[src/rtl/rv_pkg.sv]
// Shared RV definitions: data width, writeback result-select encodings, x0 index.
package rv_pkg;

   localparam int XLEN = 32;

   localparam logic [2:0] RES_ALU  = 3'b000;
   localparam logic [2:0] RES_MEM  = 3'b001;
   localparam logic [2:0] RES_PC4  = 3'b010;
   localparam logic [2:0] RES_UIMM = 3'b011;

   localparam logic [4:0] REG_X0 = 5'd0;

endpackage

[src/rtl/wb_stage_regfile_if.sv]
// W-stage bus into the writeback/register-file block, plus the decode read
// ports and status outputs. master = pipeline/decode side, slave = regfile block.
interface wb_stage_regfile_if #(
   parameter int CNT_W = 64
);
   import rv_pkg::*;

   logic               reg_writeW;
   logic [2:0]         result_scrW;
   logic [4:0]         rdW;
   logic [XLEN-1:0]    alu_resultW;
   logic [XLEN-1:0]    read_data_w;
   logic [XLEN-1:0]    PC_PLUS4W;
   logic [XLEN-1:0]    Utype_res_W;
   logic               retire_w;
   logic [4:0]         rs1_D;
   logic [4:0]         rs2_D;
   logic [XLEN-1:0]    rd1_D;
   logic [XLEN-1:0]    rd2_D;
   logic [XLEN-1:0]    result_W;
   logic [CNT_W-1:0]   instret;
   logic [4:0]         last_wr_addr;
   logic [XLEN-1:0]    last_wr_data;

   modport master (
      output reg_writeW, result_scrW, rdW, alu_resultW, read_data_w,
             PC_PLUS4W, Utype_res_W, retire_w, rs1_D, rs2_D,
      input  rd1_D, rd2_D, result_W, instret, last_wr_addr, last_wr_data
   );

   modport slave (
      input  reg_writeW, result_scrW, rdW, alu_resultW, read_data_w,
             PC_PLUS4W, Utype_res_W, retire_w, rs1_D, rs2_D,
      output rd1_D, rd2_D, result_W, instret, last_wr_addr, last_wr_data
   );

endinterface

[src/rtl/wb_stage_regfile_regfile_2r1w.sv]
// Two-read one-write integer register file, x0 hard-wired to zero.
// Optional feature macro: WB_BYPASS_EN -- when defined, a read of the register
// being written this cycle returns the write data (write-through).
module regfile_2r1w
   import rv_pkg::*;
#(
   parameter int NREGS = 32
) (
   input  logic            clk,
   input  logic            reset,
   input  logic            we,
   input  logic [4:0]      waddr,
   input  logic [XLEN-1:0] wdata,
   input  logic [4:0]      raddr1,
   input  logic [4:0]      raddr2,
   output logic [XLEN-1:0] rdata1,
   output logic [XLEN-1:0] rdata2
);

   logic [XLEN-1:0] regs [NREGS];
   logic            wr_en;

   assign wr_en = we && (waddr != REG_X0);

   // Storage: clear everything on reset, commit non-x0 writes on the edge.
   always_ff @(posedge clk or negedge reset) begin
      if (!reset) begin
         for (int i = 0; i < NREGS; i++) regs[i] <= '0;
      end else if (wr_en) begin
         regs[waddr] <= wdata;
      end
   end

`ifdef WB_BYPASS_EN
   // Write-through: same-cycle write data wins over the stored value.
   assign rdata1 = (raddr1 == REG_X0) ? '0 :
                   (wr_en && raddr1 == waddr) ? wdata : regs[raddr1];
   assign rdata2 = (raddr2 == REG_X0) ? '0 :
                   (wr_en && raddr2 == waddr) ? wdata : regs[raddr2];
`else
   // Plain asynchronous read; the new value appears after the edge.
   assign rdata1 = (raddr1 == REG_X0) ? '0 : regs[raddr1];
   assign rdata2 = (raddr2 == REG_X0) ? '0 : regs[raddr2];
`endif

endmodule

[src/rtl/wb_stage_regfile.sv]
// Writeback stage: result select, register-file commit, retired-instruction
// counter and last-committed-write capture.
// Optional feature macro: WB_BYPASS_EN (W->D write-through in regfile_2r1w).
module wb_stage_regfile
   import rv_pkg::*;
#(
   parameter int NREGS = 32,
   parameter int CNT_W = 64
) (
   input  logic                 clk,
   input  logic                 reset,
   wb_stage_regfile_if.slave    wb
);

   logic [XLEN-1:0]  result_w;
   logic [CNT_W-1:0] instret_q;
   logic [4:0]       last_addr_q;
   logic [XLEN-1:0]  last_data_q;
   logic             commit;

   assign commit = wb.reg_writeW && (wb.rdW != REG_X0);

   // Writeback result select; unused encodings produce zero.
   always_comb begin
      result_w = '0;
      case (wb.result_scrW)
         RES_ALU:  result_w = wb.alu_resultW;
         RES_MEM:  result_w = wb.read_data_w;
         RES_PC4:  result_w = wb.PC_PLUS4W;
         RES_UIMM: result_w = wb.Utype_res_W;
         default:  result_w = '0;
      endcase
   end

   regfile_2r1w #(.NREGS(NREGS)) u_rf (
      .clk    (clk),
      .reset  (reset),
      .we     (wb.reg_writeW),
      .waddr  (wb.rdW),
      .wdata  (result_w),
      .raddr1 (wb.rs1_D),
      .raddr2 (wb.rs2_D),
      .rdata1 (wb.rd1_D),
      .rdata2 (wb.rd2_D)
   );

   // Retired-instruction counter; wraps silently.
   always_ff @(posedge clk or negedge reset) begin
      if (!reset)           instret_q <= '0;
      else if (wb.retire_w) instret_q <= instret_q + 1'b1;
   end

   // Capture the last write that actually changed a register.
   always_ff @(posedge clk or negedge reset) begin
      if (!reset) begin
         last_addr_q <= '0;
         last_data_q <= '0;
      end else if (commit) begin
         last_addr_q <= wb.rdW;
         last_data_q <= result_w;
      end
   end

   assign wb.result_W     = result_w;
   assign wb.instret      = instret_q;
   assign wb.last_wr_addr = last_addr_q;
   assign wb.last_wr_data = last_data_q;

endmodule

[src/flat_wrapper.sv]
// flat-port wrapper written by rule: the top's interface ports become plain ports
module wb_stage_regfile_flat import rv_pkg::*;
#(
   parameter int NREGS = 32,
   parameter int CNT_W = 64
)
  (clk, reset, wb_reg_writeW, wb_result_scrW, wb_rdW, wb_alu_resultW, wb_read_data_w, wb_PC_PLUS4W, wb_Utype_res_W, wb_retire_w, wb_rs1_D, wb_rs2_D, wb_rd1_D, wb_rd2_D, wb_result_W, wb_instret, wb_last_wr_addr, wb_last_wr_data);
  wb_stage_regfile_if #(.CNT_W(CNT_W)) wb_i ();
  input  logic clk;
  input  logic reset;
  input wire logic [$bits(wb_i.reg_writeW)-1:0] wb_reg_writeW;
  input wire logic [$bits(wb_i.result_scrW)-1:0] wb_result_scrW;
  input wire logic [$bits(wb_i.rdW)-1:0] wb_rdW;
  input wire logic [$bits(wb_i.alu_resultW)-1:0] wb_alu_resultW;
  input wire logic [$bits(wb_i.read_data_w)-1:0] wb_read_data_w;
  input wire logic [$bits(wb_i.PC_PLUS4W)-1:0] wb_PC_PLUS4W;
  input wire logic [$bits(wb_i.Utype_res_W)-1:0] wb_Utype_res_W;
  input wire logic [$bits(wb_i.retire_w)-1:0] wb_retire_w;
  input wire logic [$bits(wb_i.rs1_D)-1:0] wb_rs1_D;
  input wire logic [$bits(wb_i.rs2_D)-1:0] wb_rs2_D;
  output wire logic [$bits(wb_i.rd1_D)-1:0] wb_rd1_D;
  output wire logic [$bits(wb_i.rd2_D)-1:0] wb_rd2_D;
  output wire logic [$bits(wb_i.result_W)-1:0] wb_result_W;
  output wire logic [$bits(wb_i.instret)-1:0] wb_instret;
  output wire logic [$bits(wb_i.last_wr_addr)-1:0] wb_last_wr_addr;
  output wire logic [$bits(wb_i.last_wr_data)-1:0] wb_last_wr_data;
  assign wb_i.reg_writeW = wb_reg_writeW;
  assign wb_i.result_scrW = wb_result_scrW;
  assign wb_i.rdW = wb_rdW;
  assign wb_i.alu_resultW = wb_alu_resultW;
  assign wb_i.read_data_w = wb_read_data_w;
  assign wb_i.PC_PLUS4W = wb_PC_PLUS4W;
  assign wb_i.Utype_res_W = wb_Utype_res_W;
  assign wb_i.retire_w = wb_retire_w;
  assign wb_i.rs1_D = wb_rs1_D;
  assign wb_i.rs2_D = wb_rs2_D;
  assign wb_rd1_D = wb_i.rd1_D;
  assign wb_rd2_D = wb_i.rd2_D;
  assign wb_result_W = wb_i.result_W;
  assign wb_instret = wb_i.instret;
  assign wb_last_wr_addr = wb_i.last_wr_addr;
  assign wb_last_wr_data = wb_i.last_wr_data;
  wb_stage_regfile #(.NREGS(NREGS), .CNT_W(CNT_W)) u_core (.clk(clk), .reset(reset), .wb(wb_i));
endmodule
[config.mk]
export PLATFORM = asap7
export DESIGN_NAME = wb_stage_regfile_flat
export DESIGN_NICKNAME = d
export VERILOG_FILES = /design/src/rtl/rv_pkg.sv /design/src/rtl/wb_stage_regfile_if.sv /design/src/rtl/wb_stage_regfile_regfile_2r1w.sv /design/src/rtl/wb_stage_regfile.sv /design/src/flat_wrapper.sv
export SDC_FILE = /design/constraint.sdc
export NUM_CORES = 2
export LEC_CHECK = 0
export BUFFER_PORTS_ARGS = -buffer_cell BUFx2_ASAP7_75t_R
export CAP_MARGIN = 20
export CORE_UTILIZATION = 45
export CORNER = WC
export DETAILED_ROUTE_END_ITERATION = 16
export GPL_TIMING_DRIVEN = 1
export MAX_ROUTING_LAYER = M5
export PLACE_DENSITY = 0.65
export SYNTH_ARGS = -nofsm -noshare
export SYNTH_HDL_FRONTEND = slang
export SYNTH_SLANG_ARGS = --single-unit
[constraint.sdc]
# times in ps, capacitances in fF
create_clock -name clk -period 1649 [get_ports clk]
set_input_delay 247.35 -clock clk [delete_from_list [all_inputs] [get_ports clk]]
set_output_delay 247.35 -clock clk [all_outputs]
set_load 0.5 [all_outputs]
# ---- Yosys cells after proc, flatten, opt, wreduce, memory -nomap -nowiden
# Cells that the tools add are included.
dict set report classes {
  add_sub_neg 1
  magnitude_cmp 4
  n_eq_ne 3
  mux 12
  bitwise 3
  reduce_logical 6
}
# cell n
set op_table {}
lappend op_table {{$bwmux 1024} 1}
lappend op_table {{$bmux 32 s5} 2}
lappend op_table {{$mux 32} 7}
lappend op_table {{$demux 32 s5} 1}
lappend op_table {{$pmux 32 s4} 1}
lappend op_table {{$add 64x1->64 const B} 1}
lappend op_table {{$ge 6x6->1 const B} 3}
lappend op_table {{$not 5->6} 3}
lappend op_table {{$logic_not 5->1} 2}
lappend op_table {{$eq 3x2->1 const B} 2}
lappend op_table {{$lt 6x1->1 const B} 1}
lappend op_table {{$reduce_bool 5->1} 1}
lappend op_table {{$eq 3x1->1 const B} 1}
lappend op_table {{$logic_not 3->1} 1}
lappend op_table {{$logic_and 1x1->1} 2}
dict set report totals {
  regBits 1125
  inputBits 150
  out_inout_bits 197
  wordCells 64
}

# ---- Logic depth before layout (Yosys ltp)
dict set report logic_depth {
  depth_word 6
  ltp_mapped 9
  mapped_depth_nobuf 5
}

# ---- Modules after synthesis
# Synthesis repeated with hierarchy kept, for this count alone.
dict set report unflattened {
  cells_unflattened 7465
  area_unflattened_um2 994.254
}
# mod n_inst cells_each area_per_inst_um2 seq_area_each_um2
set modules_own_cells {}
lappend modules_own_cells {regfile_2r1w 1 6875 908.728 376.047}
lappend modules_own_cells {wb_stage_regfile 1 590 85.526 38.287}

# ---- Worst setup path before layout
# No wires, ideal clock.
dict set report synth_timing {
  path_type {input to output}
  startpoint {input wb_rs2_D[0]}
  endpoint {output wb_rd2_D[1]}
  t_arrival_ps 631.6
  required_time_ps 1401.6
  slack_ps 770.0
  cell_stages 9
  path_buffers 5
  path_cell_list {BUFx2 BUFx2 BUFx2 BUFx2 NAND2x1 OA211x2 OA33x2 AO32x1 BUFx2}
}
dict set report synth_via {
  elab_chain_cells 5
  elab_cells_between_ends 6
  classes_between {4 x mux; 1 x bitwise; 1 x reduce/logical}
}
# item line_no
set synth_rtl {}
lappend synth_rtl {{start: declaration} flat_wrapper.sv:20} ;# input wire logic [$bits(wb_i.rs2_D)-1:0] wb_rs2_D;
lappend synth_rtl {{$not 5->6 (not written as such)} wb_stage_regfile_regfile_2r1w.sv:43} ;# assign rdata2 = (raddr2 == REG_X0) ? '0 : regs[raddr2];
lappend synth_rtl {{$bmux 32 s5} wb_stage_regfile_regfile_2r1w.sv:43}
lappend synth_rtl {{$mux 32 (not written as such) (2 in a row)} wb_stage_regfile_regfile_2r1w.sv:43}
lappend synth_rtl {{$mux 32 (*)} wb_stage_regfile_regfile_2r1w.sv:43}
lappend synth_rtl {{end: declaration} flat_wrapper.sv:22} ;# output wire logic [$bits(wb_i.rd2_D)-1:0] wb_rd2_D;
# Mark *: on every way between the ends. The rest lies on a longest branch, timed or not. The select of a mux whose other input is x is not followed.

# ---- Worst setup path in the final report
dict set report layout_timing {
  startpoint {input wb_rs2_D[2]}
  endpoint {output wb_rd2_D[25]}
}
# Same word-level chain as after synthesis.

==> impl_metrics.toml <==
[worst_setup_path]
timing.rr.start = "u_core.wb.instret[5]"
crit_type = "in -> out"
startpoint_type = "input port"
arrival_ps = 974
cp.required_ps = 1402
startpoint = "wb_rs2_D[2]"
critPathMaxFanout = 51
endpoint_kind = "primary output"

[timing]
grt_setup_unrepaired = "false"
finalHoldViolCount = 0
slew_headroom_pct = 0.0495
fin_ws_ps = 427
slew_violations = 0
fin_crit_ps = 1222
finalSetupViolations = 0
fin_tns_setup_ps = 0
worst_slew_pin_slew_ps = 320
fin_worst_skew_ps = 7.59
clock.fmax_mhz = 819
period_share_pct = 74.1

[finish]
diodes = 0
seqCellArea_um2 = 414
drive_gt1_share_pct = 34.3
multiInputGateArea_um2 = 504
final_nets = 8770
fin_area_um2 = 1100
syn_to_final_growth_pct = 8.53
final_util_pct = 49.1
fillers = 11378

[min_path]
hp-start = "u_core.wb.instret[63]"
holdCritPathClass = "reg -> reg"

[cts]
cts_buffers = 67
cts.sinks = 1093
cts_setup_buffers = 0
clk_latency_ps = 135
hold_buffers = 0
cts_tree = "done"
cts_buffer_depth = 3
clk_pin_slew_worst_paths_ps = 21
root_buffer = "BUFx16f"
post_cts_resized = 0
h-tree-depth = 3

[floorplan]
initial_core_util_pct = 45.2
fp.dieH_um = 49.4
fp.dieW_um = 49.4
coreArea_um2 = 2240
io_pins = 347
rows = 175
die_area_um2 = 2440

[logic_synthesis]
synthCells = 7680
seq_area_frac_synth_pct = 41.0
netlist_area_um2 = 1010
syn-mean-instance-area_um2 = 0.132
synth_warnings = 1
ys_types = 32
ys_seq_elements = 1093

[detailed_routing]
first_pass_iters = 6
num_vias = 83120
finalWirelength_um = 33100
wl_per_cell_um = 3.64
vias_per_cell = 9.13
postRouteAntennaNets = 0
remaining_drc_errors = 0
drt_iter0_drc = 2561

[grt]
grt.total_usage_pct = 20.4
grt_max_degree = 86
grt_pass1_wl_um = 46200
first_global_vias = 68815
overflow = 0

[place]
hpwl_um = 20800
placed_area_um2 = 1060
pre_cts_ws_ps = 455
port_buffers = 346
globalplace.congestion = 0.704

[power_and_ir_drop]
p_leak_nw = 9870
powerDensity_nw_per_um2 = 2040
power_mw = 2.23
ir_drop_uv = 951

[run]
cap_violations = 0

[outcome]
status = "finished clean"
cells in the mapped netlist:
master	count	area share (%)
AND2x2	42	0.36
AND3x1	45	0.39
AO21x1	871	7.5
AO221x1	119	1.7
AO22x1	35	0.45
AO32x1	4	0.046
AO33x2	1	0.014
BUFx2	776	5.6
BUFx3	3	0.026
BUFx6f	1	0.014
BUFx8	1	0.017
DFFASRHQNx1	1093	41
INVx1	809	3.5
NAND2x1	1336	12
NOR2x1	163	1.4
OA211x2	727	8.4
OA21x2	1275	13
OA221x2	28	0.65
OA31x2	4	0.087
OA33x2	100	1.4
OAI21x1	29	0.33
OR2x2	13	0.11
OR2x4	3	0.035
OR2x6	1	0.017
OR3x1	54	0.47
OR4x1	43	0.43
OR4x2	10	0.12
OR5x1	29	0.33
OR5x2	3	0.039
TIEHIx1	1	0.0043
XNOR2x1	9	0.16
XNOR2x2	52	0.83
worst paths after layout:
path / endpoint / slack [ps] / cells past startpoint
max in group asynchronous: u_core.u_rf.regs[658] / 1117 / 3
min in group asynchronous: u_core.u_rf.regs[70] / 125 / 1
worst max register to register: u_core.wb.instret[47] / 1046 / 5
worst min-delay path: u_core.wb.instret[63] / 102 / 2
worst max-delay path: wb_rd2_D[25] / 427 / 9
worst min register to register: u_core.wb.instret[63] / 102 / 2
layer usage:
metal / track usage [%] / vias up / wire length [um]
M4: 4.30 / 688 / 5220
M1: - / 27131 / -
M6: - / 0 / 0
M7: - / - / 0
M2: 37.3 / 47416 / 10800
M5: 2.30 / 0 / 782
M3: 32.6 / 7885 / 16300
worst max-delay path, stage by stage:
cell and delay [ps]:
BUFx3 55, BUFx5 103, AND2x2 158, BUFx5 138, OA211x2 67, AO21x1 28, OA33x2 51, AO21x1 52
BUFx2 38
registers in the layout, indices dropped and copies added (netlist names):
register	count
u_core.wb.last_wr_addr	5
u_core.u_rf.regs	992
u_core.wb.instret	64
u_core.wb.last_wr_data	32
stage by stage:
stage | hold WS [ps] | std cells
after detailed placement | 101 | 8989
final | 102 | 9108
after floorplan | 98.5 | 8772
after global placement | 100 | 8989
after CTS | 102 | 9108
after global routing | 105 | 9108
where the power goes:
part           internal, mW  switching [mW]
combinational         0.407           0.323
clock                 0.368           0.235
sequential            0.763           0.127
cell usage in the layout (no fill, tap or decap), types with 10 or more instances in the layout:
master | netlist | final
OR5x1 | 29 | 29
AND3x1 | 45 | 45
OA33x2 | 100 | 100
OR4x2 | 10 | 10
NOR2x1 | 163 | 163
OA21x2 | 1275 | 1275
BUFx5 | 0 | 57
OA221x2 | 28 | 28
OR3x1 | 54 | 54
OR4x1 | 43 | 43
AND2x2 | 42 | 42
TIEHIx1 | 1 | 1093
BUFx10 | 0 | 10
OA211x2 | 727 | 727
AO22x1 | 35 | 35
BUFx2 | 776 | 452
OAI21x1 | 29 | 29
BUFx24 | 0 | 60
AO21x1 | 871 | 871
BUFx6f | 1 | 19
AO221x1 | 119 | 87
XNOR2x2 | 52 | 52
BUFx3 | 3 | 42
DFFASRHQNx1 | 1093 | 1093
INVx1 | 809 | 801
BUFx8 | 1 | 17
NAND2x1 | 1336 | 1336
OR2x2 | 13 | 13
AO221x2 | 0 | 32
logic make-up (layout without fill, tap and decap cells):
| family | Yosys count | in the layout | synth area share (%) |
|---|---|---|---|
| AOI/OAI and AO/OA | 3193 | 3193 | 33.6 |
| buffers and inverters | 1590 | 1488 | 9.16 |
| DFF | 1093 | 1093 | 41.0 |
| and+or+nand+nor | 1742 | 1742 | 15.3 |
| xor gates and xnor gates | 61 | 61 | 0.981 |
| other | 1 | 1093 | 0.00433 |
layout make-up:
cell class | instances | share of cell area, %
clock buffer | 106 | 3.14
inverter | 809 | 3.25
tap | 438 | 1.16
sequential | 1093 | 37.8
clock inverter | 13 | 0.177
timing repair buffer | 560 | 4.17
multi-input combinational | 4996 | 46.0
tie | 1093 | 4.36
Power figures use the tool's default switching activity.
